`config.mk`:
```
export PLATFORM = asap7
export DESIGN_NAME = blink_burst_seq
export DESIGN_NICKNAME = d
export VERILOG_FILES = /design/src/rtl/blink_pkg.sv /design/src/rtl/blink_phase_cnt.sv /design/src/rtl/blink_burst_seq.sv
export SDC_FILE = /design/constraint.sdc
export NUM_CORES = 1
export LEC_CHECK = 0
export ABC_AREA = 1
export BUFFER_PORTS_ARGS = -buffer_cell BUFx2_ASAP7_75t_R
export CAP_MARGIN = 20
export CORE_ASPECT_RATIO = 0.75
export CORE_MARGIN = 1
export CORE_UTILIZATION = 45
export CORNER = TC
export CTS_BUF_LIST = BUFx8_ASAP7_75t_R BUFx16f_ASAP7_75t_R
export DETAILED_ROUTE_END_ITERATION = 10
export PLACE_DENSITY = 0.76
export SLEW_MARGIN = 20
export SYNTH_ARGS = -nofsm -noshare
export SYNTH_HDL_FRONTEND = slang
export SYNTH_SLANG_ARGS = --single-unit
```
`constraint.sdc`:
```
# times in ps, capacitances in fF
create_clock -name clk -period 509 [get_ports clk]
set_input_delay 25.45 -clock clk [delete_from_list [all_inputs] [get_ports clk]]
set_output_delay 25.45 -clock clk [all_outputs]
set_load 1 [all_outputs]
```
`src/rtl/blink_pkg.sv`:
```
// rtl/blink_pkg.sv - shared state encoding and default widths for the blink burst sequencer
package blink_pkg;

  localparam int BLINK_NBITS = 4;
  localparam int BLINK_TBITS = 4;

  typedef enum logic [1:0] {
    IDLE = 2'd0,
    ON   = 2'd1,
    OFF  = 2'd2,
    GAP  = 2'd3
  } blink_burst_state_e;

endpackage

```
`src/rtl/blink_phase_cnt.sv`:
```
// rtl/blink_phase_cnt.sv - tick-qualified phase counter with clear and terminal-count compare
module blink_phase_cnt #(
  parameter int TBITS = 4
) (
  input  logic             clk,
  input  logic             rst_n,
  input  logic             clr,
  input  logic             tick,
  input  logic [TBITS-1:0] term,
  output logic             hit
);

  logic [TBITS-1:0] cnt;

  assign hit = tick && (cnt == term);

  // The counter rewinds on its own terminal tick so consecutive phases start from zero.
  always_ff @(posedge clk or negedge rst_n) begin
    if (!rst_n) begin
      cnt <= '0;
    end else if (clr || hit) begin
      cnt <= '0;
    end else if (tick) begin
      cnt <= cnt + TBITS'(1);
    end
  end

endmodule

```
`src/rtl/blink_burst_seq.sv`:
```
// rtl/blink_burst_seq.sv - tick-driven LED burst sequencer (optional assertions: BLINK_BURST_SVA_EN)
module blink_burst_seq
  import blink_pkg::*;
#(
  parameter int NBITS     = BLINK_NBITS,
  parameter int TBITS     = BLINK_TBITS,
  parameter int ON_TICKS  = 1,
  parameter int OFF_TICKS = 1
) (
  input  logic             clk,
  input  logic             rst_n,
  input  logic             en,
  input  logic             tick,
  input  logic [NBITS-1:0] burst_len,
  input  logic [TBITS-1:0] gap_len,
  output logic             led,
  output logic             busy,
  output logic             done
);

  blink_burst_state_e state;
  logic [NBITS-1:0]   rem;
  logic [TBITS-1:0]   glen;
  logic [TBITS-1:0]   term;
  logic               hit;
  logic               abort;

  assign abort = (state != IDLE) && !en;

  always_comb begin
    term = '0;
    case (state)
      ON:      term = TBITS'(ON_TICKS - 1);
      OFF:     term = TBITS'(OFF_TICKS - 1);
      GAP:     term = glen - TBITS'(1);
      default: term = '0;
    endcase
  end

  blink_phase_cnt #(.TBITS(TBITS)) u_phase_cnt (
    .clk   (clk),
    .rst_n (rst_n),
    .clr   ((state == IDLE) || abort),
    .tick  (tick),
    .term  (term),
    .hit   (hit)
  );

  always_ff @(posedge clk or negedge rst_n) begin
    if (!rst_n) begin
      state <= IDLE;
      rem   <= '0;
      glen  <= '0;
      led   <= 1'b0;
      busy  <= 1'b0;
      done  <= 1'b0;
    end else if (abort) begin
      state <= IDLE;
      rem   <= '0;
      glen  <= '0;
      led   <= 1'b0;
      busy  <= 1'b0;
      done  <= 1'b0;
    end else begin
      done <= 1'b0;
      case (state)
        IDLE: begin
          if (en && tick && (burst_len != '0)) begin
            rem   <= burst_len;
            glen  <= gap_len;
            state <= ON;
            led   <= 1'b1;
            busy  <= 1'b1;
          end
        end
        ON: begin
          if (hit) begin
            state <= OFF;
            led   <= 1'b0;
          end
        end
        OFF: begin
          if (hit) begin
            rem <= rem - NBITS'(1);
            if (rem > NBITS'(1)) begin
              state <= ON;
              led   <= 1'b1;
            end else if (glen != '0) begin
              state <= GAP;
            end else begin
              state <= IDLE;
              busy  <= 1'b0;
              done  <= 1'b1;
            end
          end
        end
        GAP: begin
          if (hit) begin
            state <= IDLE;
            busy  <= 1'b0;
            done  <= 1'b1;
            led   <= 1'b0;
          end
        end
        default: state <= IDLE;
      endcase
    end
  end

`ifdef BLINK_BURST_SVA_EN
  logic [NBITS-1:0] blen;

  always_ff @(posedge clk or negedge rst_n) begin
    if (!rst_n) begin
      blen <= '0;
    end else if (abort) begin
      blen <= '0;
    end else if (state == IDLE && en && tick && (burst_len != '0)) begin
      blen <= burst_len;
    end
  end

  a_done_after_busy: assert property (@(posedge clk) disable iff (!rst_n) done |-> $past(busy));
  a_done_single:     assert property (@(posedge clk) disable iff (!rst_n) done |=> !done);
  a_led_busy:        assert property (@(posedge clk) disable iff (!rst_n) led |-> busy);
  a_tick_pulse:      assert property (@(posedge clk) disable iff (!rst_n) tick |=> !tick);
  a_rem_bound:       assert property (@(posedge clk) disable iff (!rst_n) rem <= blen);
`endif

endmodule
```
Yosys cells after proc, flatten, opt, wreduce, memory -nomap -nowiden
Cells that the tools add are included.
{"block": "classes", "n_lt_le_gt_ge": 1, "n_reduce_logical": 22, "n_addsub": 3, "mux": 35, "eq_ne": 12}
{"operator": "$mux W4", "n": 9}
{"operator": "$mux W1", "n": 14}
{"operator": "$mux W2", "n": 7}
{"operator": "$ne A3 B2 Y1 const B", "n": 4}
{"operator": "$reduce_bool A4 Y1", "n": 3}
{"operator": "$ne A3 B3 Y1 const B", "n": 3}
{"operator": "$pmux W2 S4", "n": 1}
{"operator": "$pmux W4 S2", "n": 1}
{"operator": "$reduce_and A4 Y1", "n": 2}
{"operator": "$reduce_bool A2 Y1", "n": 4}
{"operator": "$sub A4 B1 Y4 const B", "n": 2}
{"operator": "$pmux W1 S3", "n": 2}
{"operator": "$reduce_and A6 Y1", "n": 1}
{"operator": "$add A4 B1 Y4 const B", "n": 1}
{"operator": "$eq A2 B2 Y1 const B", "n": 2}
{"operator": "$eq A4 B4 Y1", "n": 1}
{"operator": "$gt A4 B1 Y1 const B", "n": 1}
{"operator": "$logic_and A1 B1 Y1", "n": 4}
{"operator": "$ne A3 B1 Y1 const B", "n": 1}
{"operator": "$reduce_and A3 Y1", "n": 1}
{"operator": "$reduce_bool A3 Y1", "n": 1}
{"operator": "$eq A2 B1 Y1 const B", "n": 1}
{"operator": "$logic_not A2 Y1", "n": 1}
{"operator": "$logic_or A1 B1 Y1", "n": 2}
{"operator": "4 further kinds", "n": 4}
{"block": "word_totals", "word_cells": 80, "inputBits": 12, "out_inout_bits": 3, "ff_bits": 17}

Depth between registers and ports, before layout
Gate-level depths: netlist of the first run.
{"block": "depth", "word_depth": 7, "depth_mapped": 11, "depth_no_buf": 11}

By module
From an unflattened synthesis of the first run, not the netlist that was laid out.
{"block": "hier_totals", "cells_unflattened": 155, "area_unflattened_um2": 20.587}
{"module": "blink_burst_seq", "seq_area_each_um2": 4.928, "area_each_um2": 16.402, "n_inst": 1, "cells_per_inst": 128}
{"module": "blink_phase_cnt", "seq_area_each_um2": 1.516, "area_each_um2": 4.184, "n_inst": 1, "cells_per_inst": 27}

Least setup slack after synthesis of the first run
Ideal clock, no wire load.
{"block": "synth_timing", "path_kind": "register to register", "startpoint": "register state[0]", "endpoint": "register rem[1]", "slack_ps": 203.0, "arrival_time_ps": 284.1, "stages_incl_launch_ff": 12, "t_required_ps": 487.1, "setup_ps": 21.9, "period_less_slack_ps": 306.0, "cell_sequence": "DFFASRHQNx1 -> NOR2x2 -> NAND2x2 -> INVx2 -> NAND2x2 -> NAND2x2 -> NOR2x2 -> NAND2x2 -> NOR2x2 -> OAI21x1 -> OAI21x1 -> NAND2x2"}
{"block": "synth_between", "elab_chain_len": 6}
{"item": "start: declaration", "line": "blink_burst_seq.sv:21", "source": "blink_burst_state_e state;"}
{"item": "start signal: assignment", "line": "blink_burst_seq.sv:51", "source": "state <= IDLE;"}
{"item": "start signal: assignment", "line": "blink_burst_seq.sv:58", "source": "state <= IDLE;"}
{"item": "start signal: assignment", "line": "blink_burst_seq.sv:71", "source": "state <= ON;"}
{"item": "$eq A2 B2 Y1", "line": "blink_burst_seq.sv:32", "source": "case (state)"}
{"item": "$mux W4", "line": "blink_burst_seq.sv:32"}
{"item": "$eq A4 B4 Y1", "line": "blink_phase_cnt.sv:15", "source": "assign hit = tick && (cnt == term);"}
{"item": "$logic_and A1 B1 Y1", "line": "blink_phase_cnt.sv:15"}
{"item": "$ne A3 B2 Y1 (no line)"}
{"item": "$reduce_and A3 Y1 (no line)"}
{"item": "end signal: assignment", "line": "blink_burst_seq.sv:69", "source": "rem <= burst_len;"}
{"item": "end signal: assignment", "line": "blink_burst_seq.sv:84", "source": "rem <= rem - NBITS'(1);"}
{"item": "end: declaration", "line": "blink_burst_seq.sv:22", "source": "logic [NBITS-1:0] rem;"}
Several ways; a longest one is shown, not always the timed one.
A chain may end at the register's enable or synchronous reset.

Worst setup path after layout of the first run
Same ends and word-level chain as after synthesis.

==> impl_results.md, run 1 <==
* Outcome: finished, final reports clean
* Unrepaired setup endpoints after global routing: false
* Max Transition Viols Final at 0
* Filler cells at 242
* Async S/R FF share, synth at 100%
* PwrDens at 11200 nW/um2
* Fmax at 3.04 GHz
* Drt pass-1 iters at 4
* Fin crit period at 328 ps
* Power Total at 0.264 mW
* Chip width at 9.72 um
* # clock sinks at 17
* Total GRT Usage at 5.90%
* Final hold vios at 0
* Cell count after placement at 225
* Peak VDD IR at 3820 uV
* # port buffers at 14
* Non-Filler Instances at 234
* Wire per inst at 1.41 um
* Ys Warns at 1
* Die area at 75.8 um2
* Core footprint at 43.5 um2
* Post-Place Worst Slack at 180 ps
* Main synth FF type: DFFASRHQNx1
* Slew @ Worst Pin at 98.0 ps
* Vias in the first global route at 1270
* First-pass GRT wire length at 584 um
* Multi-input logic area at 11.8 um2
* CP required at 536 ps
* Final Setup Violations at 0
* Total clock buffers created by CTS at 3
* RePlAce Congestion at 0.528
* Routed wire length at 329 um
* Top-area cell type share of the netlist area at 32.0%
* Reg clk slew, reported paths at 15 ps
* Netlist cell types at 26
* Synth area leaders: DFFASRHQNx1 32%, OAI21x1 12%, NAND2x1 6.5%
* Post-DP HPWL at 275 um
* Final Cycle Share at 64.5%
* Largest net degree at the start of global routing at 18
* FF/Latch Area at 6.44 um2
* CTS tree: built
* Die height at 7.79 um
* Residual DRC count at 0
* Grt total ovfl at 0
* Setup Crit Path Kind: flip-flop to flip-flop
* Worst Skew at 1.59 ps
* Clock buffer depth at 2
* Synth Instances at 158
* I/O pins at 15
* Max-slew headroom at 69.4%
* Max_cap viols at 0
* Antenna Nets Post-Route at 0
* Postcts setup bufs at 0
* # H-tree levels at 1
* CTS Root Buffer Type: BUFx8
* Share of synthesized area occupied by flip-flops and latches at 32.0%
* Via count at 1337
* Nets at 205
* Share of cells above drive strength 1 at 27.1%
* Leakage at 15.5 nW
* Avg Vias per Cell at 5.71
* Post-CTS resize count at 0
* N_diodes at 0
* Area leader, netlist: DFFASRHQNx1
* Final critical-path setup slack at 181 ps
* Crit path max fanout at 7
* Clock Latency Late Sink at 44 ps
* Layout area overhead at 16.8%
* CP Launch Type: flip-flop
* Cell area after synthesis at 20.1 um2
* Setup_tns at 0 ps
* Seq cells post-synth at 17
* Starting density of the core at 46.3%
* CP endpoint kind: flip-flop
* CP arrival at 355 ps
* Initial DRC count at 26
* Worst Hold Class: input pin to async pin
* Row count at 21
* Avg Inst Size Synth at 0.127 um2
per-stage QoR:
stage	utilization, %	instance area [um2]	hold slack, ps
after CTS	54.1	23.5	4.33
after global placement	51.9	22.6	36.9
after global routing	54.1	23.5	4.27
final	54.1	23.5	1.68
after detailed placement	51.9	22.6	37.2
after floorplan	-	20.8	4.29
cell usage in the layout (no fill, tap or decap), types with 3 or more instances in the layout:
cell	n
AND2x2	5
INVx2	3
AO21x1	3
AND3x1	8
TIEHIx1	17
OAI21x1	21
AOI21x1	6
NAND2x2	6
NOR2x1	7
NAND3x1	4
OAI22x1	5
NAND2x1	15
INVx1	27
OA21x2	4
DFFASRHQNx1	17
XOR2x2	4
BUFx2	19
BUFx8	3
OR3x1	7
NOR2x2	3
state kept, by name, summed over array words and instances, names as in the netlist:
signal           cells
glen                 4
busy                 1
rem                  4
state                2
u_phase_cnt.cnt      4
led                  1
done                 1
worst max-delay path: stages (launching register included):
cell and delay [ps]:
DFFASRHQNx1 86, NOR2x2 43, INVx4 19, AOI21x1 17, XOR2x2 34, NAND2x2 19
NOR2x2 19, OAI21x1 34, OAI21x1 21, NAND2x2 15
logic make-up (layout without fill, tap and decap cells):
logic type	Yosys count	count (layout)	synth area share, %
DFF	17	17	32.0
AOI/OAI and AO/OA	41	41	23.8
and+or+nand+nor	57	57	29.0
other	1	17	0.217
buffers and inverters	35	53	9.41
xor gates and xnor gates	7	7	5.65
area by class of cell:
class | instances | share of cell area, %
clock buffer | 3 | 2.23
clock inverter | 1 | 0.248
inverter | 30 | 5.89
multi-input combinational | 105 | 50.0
sequential | 17 | 27.4
tap | 42 | 5.21
tie | 17 | 3.16
timing repair buffer | 19 | 5.89
where the power goes:
part	total, mW	switching (mW)	internal, mW
logic	0.155	0.0931	0.0620
registers	0.0753	0.0211	0.0542
clock network	0.0340	0.0135	0.0205
metal layers:
metal	vias up	track usage [%]	routed length (um)
M4	14	1.68	30
M6	0	0	0
M2	700	14.9	146
M5	0	1.23	10
M3	66	10.9	141
M1	557	-	-
M7	-	0	0
worst paths after layout:
kind                                 startpoint              endpoint  slack [ps]  cells past startpoint
min                                       rst_n    rem[3]$_DFFE_PN0P_           2                      2
max                        state[0]$_DFFE_PN0P_    rem[1]$_DFFE_PN0P_         181                      9
min reg2reg                    busy$_DFFE_PN0P_      busy$_DFFE_PN0P_          65                      3
max reg2reg                state[0]$_DFFE_PN0P_    rem[1]$_DFFE_PN0P_         181                      9
max in group asynchronous                 rst_n  state[0]$_DFFE_PN0P_         486                      2
min in group clk                   burst_len[0]    rem[0]$_DFFE_PN0P_           5                      3
timing repair:
item	4_1_cts	5_1_grt
setup endpoints to repair	0	0
hold buffers	5	0
endpoints found under the hold margin	21	0
cells in the mapped netlist (2+ instances only):
cell          n
AND2x2        5
AND3x1        8
AO21x1        3
AOI21x1       6
BUFx2         3
BUFx6f        2
DFFASRHQNx1  17
INVx1        27
INVx2         2
NAND2x1      15
NAND2x2       6
NAND3x1       4
NOR2x1        7
NOR2x2        3
OA211x2       2
OA21x2        4
OAI21x1      21
OAI22x1       5
OR3x1         7
XNOR2x2       2
XOR2x2        4
Note: power is estimated with default switching activity, not from simulation.
==> run 2: changes to the inputs <==
- PLACE_DENSITY: 0.76 -> 0.79
- clock period: 509 -> 300 ps (I/O delays scaled with it)
==> impl_results.md, run 2 (same netlist as run 1, synthesis figures left out) <==
* Nets at 221 (was 205)
* Wire per inst at 1.45 um (was 1.41 um)
* Final hold vios at 0 (unchanged)
* Drt pass-1 iters at 2 (was 4)
* Peak VDD IR at 4700 uV (was 3820 uV)
* # port buffers at 14 (unchanged)
* CP arrival at 317 ps (was 355 ps)
* N_diodes at 0 (unchanged)
* Largest net degree at the start of global routing at 18 (unchanged)
* Initial DRC count at 14 (was 26)
* Filler cells at 238 (was 242)
* M3 routed WL at 165 um (was 141 um)
* Reg2reg setup slack at 10 ps (was 181 ps)
* # H-tree levels at 1 (unchanged)
* PwrDens at 19200 nW/um2 (was 11200 nW/um2)
* Die area at 75.8 um2 (unchanged)
* Reg-to-Reg End: rem[1]$_DFFE_PN0P_ (unchanged)
* Via count at 1440 (was 1337)
* Routed wire length at 362 um (was 329 um)
* Starting density of the core at 46.3% (unchanged)
* Clock buffer depth at 2 (unchanged)
* CP endpoint kind: flip-flop (unchanged)
* Setup Crit Path Kind: flip-flop to flip-flop (unchanged)
* Most common cell after layout, fill and taps aside: INVx1 (unchanged)
* Total clock buffers created by CTS at 3 (unchanged)
* Worst Hold Class: input pin to flip-flop (was input pin to async pin)
* Final Cycle Share at 96.7% (was 64.5%)
* Power Total at 0.485 mW (was 0.264 mW)
* WL M2 at 146 um (unchanged)
* # clock sinks at 17 (unchanged)
* Hold_sp: gap_len[2]
* Hold endpoint: glen[2]$_DFFE_PN0P_
* Hold Slack at 4.34 ps (was 1.68 ps)
* Crit path max fanout at 8 (was 7)
* Core footprint at 43.5 um2 (unchanged)
* Chip width at 9.72 um (unchanged)
* Reg-to-reg startpoint: glen[0]$_DFFE_PN0P_ (was state[0]$_DFFE_PN0P_)
* Avg Vias per Cell at 5.76 (was 5.71)
* Layout area overhead at 25.3% (was 16.8%)
* CTS tree: built (unchanged)
* Outcome: finished, final reports clean (unchanged)
* Critical-path cell list: BUFx6f > AND2x2 > AOI21x1 > OAI21x1 > XOR2x2 > NOR2x2 > OAI21x1 > OAI21x1 > NAND2x2 (was NOR2x2 > INVx4 > AOI21x1 > XOR2x2 > NAND2x2 > NOR2x2 > OAI21x1 > OAI21x1 > NAND2x2)
* Vias in the first global route at 1272 (was 1270)
* Max Transition Viols Final at 0 (unchanged)
* CP Launch Type: flip-flop (unchanged)
* Routed wl M4 at 42 um (was 30 um)
* Die height at 7.79 um (unchanged)
* Max-slew headroom at 76.5% (was 69.4%)
* Highest routed layer: M5 (unchanged)
* RePlAce Congestion at 0.529 (was 0.528)
* Bufs and invs on worst path at 1 (unchanged)
* Leakage at 18.3 nW (was 15.5 nW)
* CTS Root Buffer Type: BUFx8 (unchanged)
* Total GRT Usage at 6.05% (was 5.90%)
* Most frequent cell on the critical path: OAI21x1
* Slew @ Worst Pin at 75.1 ps (was 98.0 ps)
* Worst stage delay on the critical path at 60 ps (was 86 ps)
* Clock Latency Late Sink at 44 ps (about the same)
* Slowest-stage cell, CP: DFFASRHQNx1 (unchanged)
* Share of cells above drive strength 1 at 33.2% (was 27.1%)
* Row count at 21 (unchanged)
* First-pass GRT wire length at 591 um (was 584 um)
* R2r worst-path depth at 9 (unchanged)
* Fmax at 3.45 GHz (was 3.04 GHz)
* Antenna Nets Post-Route at 0 (unchanged)
* Most frequent cells in the layout: 28 x INVx1, 21 x OAI21x1, 21 x BUFx2, 17 x DFFASRHQNx1, 17 x TIEHIx1 (was 27 x INVx1, 21 x OAI21x1, 19 x BUFx2, 17 x DFFASRHQNx1, 17 x TIEHIx1)
* Reg clk slew, reported paths at 14 ps (was 15 ps)
* Post-DP HPWL at 282 um (was 275 um)
* Final Setup Violations at 0 (unchanged)
* I/O pins at 15 (unchanged)
* Delay-heaviest family, CP: compound AO/OA/AOI/OAI gates (was simple AND/OR/NAND/NOR gates)
* Grt total ovfl at 0 (unchanged)
* Max_cap viols at 0 (unchanged)
* Fin crit period at 290 ps (was 328 ps)
* Residual DRC count at 0 (unchanged)
* Hold path depth at 4
* Biggest regs: glen x4, rem x4, u_phase_cnt.cnt x4 (unchanged)
* Worst Skew at 1.60 ps (was 1.59 ps)
* CP required at 327 ps (was 536 ps)
-- run 2: worst min-delay path, stage by stage --
cell and delay (ps):
BUFx2 15, BUFx2 17, INVx1 8, OAI22x1 8
-- run 2: how the worst max path moves through the flow --
| stage | cells after the start | end | slack, ps | from |
|---|---|---|---|---|
| 6_report | 9 | rem[1]$_DFFE_PN0P_ | 10 | glen[0]$_DFFE_PN0P_ |
| 5_1_grt | 9 | rem[1]$_DFFE_PN0P_ | -2 | glen[0]$_DFFE_PN0P_ |
| 4_1_cts | 10 | rem[1]$_DFFE_PN0P_ | 3 | state[0]$_DFFE_PN0P_ |
| 3_5_place_dp | 10 | rem[1]$_DFFE_PN0P_ | 4 | state[0]$_DFFE_PN0P_ |
| 3_3_place_gp | 10 | busy$_DFFE_PN0P_ | 7 | state[0]$_DFFE_PN0P_ |
| 2_1_floorplan | 11 | rem[1]$_DFFE_PN0P_ | -5 | state[0]$_DFFE_PN0P_ |
-- run 2: area by class of cell --
cell class / instances / area (um2) / area share, %
Multi-Input combinational cell: 105 / 11.9 / 47.3
Sequential cell: 17 / 6.44 / 25.5
Timing Repair Buffer: 35 / 2.93 / 11.6
Inverter: 30 / 1.39 / 5.49
Tap cell: 42 / 1.22 / 4.85
Tie cell: 17 / 0.744 / 2.95
Clock buffer: 3 / 0.525 / 2.08
Clock inverter: 1 / 0.0437 / 0.173
-- run 2: metal layers --
metal,up-vias,GRT usage [%]
M5,0,1.29
M6,0,0
M1,589,-
M4,10,2.37
M2,767,15.2
M7,-,0
M3,74,10.7
-- run 2: where the power goes --
part           switching, mW  internal, mW
Sequential            0.0196        0.0919
Clock                 0.0220        0.0346
Combinational          0.184         0.132
Total                  0.226         0.259
-- run 2: stage by stage --
step                      area (um2)  setup TNS, ps  instances  worst slack (ps)  utilization [%]
after floorplan                 20.8          -8.18        174             -5.09                -
after global placement          23.5              0        234              6.90             54.0
after detailed placement        23.5              0        234              3.54             54.0
after CTS                       24.6              0        245              2.83             56.5
after global routing            25.2          -2.44        250             -1.76             58.0
final                           25.2              0        250              9.97             58.0
-- run 2: repair_timing --
action                     4_1_cts  5_1_grt
setup buffers                    0        5
hold buffers                     7        0
hold endpoints to repair        22        0
setup endpoints to repair        0        5
gates resized for setup          0        3
==> run 3: changes to the inputs <==
- CORE_ASPECT_RATIO: 0.75 -> unset
- SLEW_MARGIN: 20 -> 10
==> impl_results.md, run 3 (same netlist as run 1, synthesis figures left out) <==
* WL M2 at 127 um (was 146 um)
* Routed wire length at 351 um (was 362 um)
* Leakage at 18.4 nW (was 18.3 nW)
* Total clock buffers created by CTS at 3 (unchanged)
* Layout area overhead at 26.2% (was 25.3%)
* Grt total ovfl at 0 (unchanged)
* Slew @ Worst Pin at 78.8 ps (was 75.1 ps)
* Final Cycle Share at 97.7% (was 96.7%)
* Most common cell after layout, fill and taps aside: INVx1 (unchanged)
* Drt pass-1 iters at 2 (unchanged)
* Nets at 223 (was 221)
* Fin crit period at 293 ps (was 290 ps)
* Fmax at 3.41 GHz (was 3.45 GHz)
* Routed wl M4 at 21 um (was 42 um)
* Cell count after placement at 241 (was 234)
* Peak VDD IR at 3960 uV (was 4700 uV)
* Avg Vias per Cell at 5.70 (was 5.76)
* Total GRT Usage at 5.97% (was 6.05%)
* N_diodes at 0 (unchanged)
* CP required at 327 ps (about the same)
* Most frequent cells in the layout: 27 x INVx1, 21 x OAI21x1, 21 x BUFx2, 17 x DFFASRHQNx1, 17 x TIEHIx1 (was 28 x INVx1, 21 x OAI21x1, 21 x BUFx2, 17 x DFFASRHQNx1, 17 x TIEHIx1)
* Starting density of the core at 46.8% (was 46.3%)
* Core footprint at 43.0 um2 (was 43.5 um2)
* Residual DRC count at 0 (unchanged)
* Max-slew headroom at 75.4% (was 76.5%)
* Max Transition Viols Final at 0 (unchanged)
* M3 routed WL at 187 um (was 165 um)
* Die area at 75.5 um2 (was 75.8 um2)
* Setup Crit Path Kind: flip-flop to flip-flop (unchanged)
* CP arrival at 320 ps (was 317 ps)
* Final Setup Violations at 0 (unchanged)
* Vias in the first global route at 1370 (was 1272)
* First-pass GRT wire length at 588 um (was 591 um)
* Wire per inst at 1.36 um (was 1.45 um)
* Via count at 1470 (was 1440)
* Clock Latency Late Sink at 44 ps (about the same)
* Non-Filler Instances at 258 (was 250)
* CTS tree: built (unchanged)
* Reg2reg setup slack at 7 ps (was 10 ps)
* Filler cells at 239 (was 238)
* Crit path max fanout at 5 (was 8)
* Final hold vios at 0 (unchanged)
* # clock sinks at 17 (unchanged)
* Worst Hold Class: input pin to flip-flop (unchanged)
* Setup_tns at 0 ps (unchanged)
* Post-Place Worst Slack at 1.78 ps (was 3.54 ps)
* Final critical-path setup slack at 6.84 ps (was 9.97 ps)
* Worst Skew at 1.53 ps (was 1.60 ps)
* CP endpoint kind: flip-flop (unchanged)
* Max_cap viols at 0 (unchanged)
* PwrDens at 19200 nW/um2 (about the same)
* Die height at 8.69 um (was 7.79 um)
* Post-DP HPWL at 292 um (was 282 um)
* # port buffers at 14 (unchanged)
* CTS Root Buffer Type: BUFx8 (unchanged)
* Outcome: finished, final reports clean (unchanged)
* Largest net degree at the start of global routing at 18 (unchanged)
* I/O pins at 15 (unchanged)
* Design Area, Final at 25.4 um2 (was 25.2 um2)
* Initial DRC count at 16 (was 14)
* RePlAce Congestion at 0.483 (was 0.529)
* Biggest regs: glen x4, rem x4, u_phase_cnt.cnt x4 (unchanged)
* CP Launch Type: flip-flop (unchanged)
* Share of cells above drive strength 1 at 33.3% (was 33.2%)
* # H-tree levels at 1 (unchanged)
* Chip width at 8.69 um (was 9.72 um)
* Clock buffer depth at 2 (unchanged)
* Antenna Nets Post-Route at 0 (unchanged)
* Area after DPL at 23.7 um2 (was 23.5 um2)
* Reg clk slew, reported paths at 14 ps (about the same)
* Row count at 24 (was 21)
## run 3: cell count changes in the layout (fill, tap and decap cells not counted), sizes merged
cell and delta:
BUF +2
## run 3: layout make-up
class	instances	area (um2)	area share, %
clock buffers	3	0.525	2.07
clock inverters	1	0.0583	0.229
inverters	30	1.39	5.45
multi-input cells	105	11.8	46.2
flip-flops and latches	17	6.44	25.4
well taps	48	1.40	5.51
tie cells	17	0.744	2.93
repair buffers	37	3.11	12.2
## run 3: report_power, final
| group | leakage (nW) | internal (mW) | switching (mW) | total [mW] |
|---|---|---|---|---|
| Combinational | 14.9 | 0.137 | 0.183 | 0.320 |
| Sequential | 2.72 | 0.0919 | 0.0195 | 0.111 |
| Clock | 0.767 | 0.0348 | 0.0224 | 0.0572 |
| Total | 18.4 | 0.264 | 0.225 | 0.489 |
## run 3: critical path, cell delays in order (launching register included)
cell and delay [ps]:
DFFASRHQNx1 70, NOR2x2 30, BUFx6f 25, NAND3x1 11, NAND2x1 20, NOR2x2 16, NAND2x2 17, NOR2x2 18
OAI21x1 34, OAI21x1 20, NAND2x2 13
## run 3: per-layer routing
metal,vias up,global-route usage (%),part of all wire [%]
M7,-,0,0
M6,0,0,0
M5,0,2.09,4.0
M4,16,1.03,6.0
M3,63,13.0,53
M2,797,12.7,36
M1,594,-,-
## run 3: timing repair
action                                  in CTS  in global routing
hold buffers                                 7                  0
setup buffers                                0                  6
resized for setup                            0                  1
endpoints found under the hold margin       22                  0
endpoints found under the setup margin       0                  4
## run 3: final timing paths
kind	startpoint	endpoint	cells past startpoint
min in group asynchronous	rst_n	rem[0]$_DFFE_PN0P_	3
worst min register to register	glen[3]$_DFFE_PN0P_	glen[3]$_DFFE_PN0P_	1
worst min-delay path	gap_len[3]	glen[3]$_DFFE_PN0P_	4
worst max register to register	state[1]$_DFFE_PN0P_	rem[1]$_DFFE_PN0P_	10
max in group asynchronous	rst_n	glen[2]$_DFFE_PN0P_	3
worst max-delay path	state[1]$_DFFE_PN0P_	rem[1]$_DFFE_PN0P_	10
## run 3: through the flow
stage / power, mW / util (%) / hold WS, ps
2_1_floorplan: 0.372 / - / -6.16
3_3_place_gp: 0.412 / 55.1 / 26.6
3_5_place_dp: 0.416 / 55.1 / 27.1
4_1_cts: 0.475 / 57.7 / 5.22
5_1_grt: 0.508 / 59.0 / 4.98
6_report: 0.489 / 59.0 / 5.04
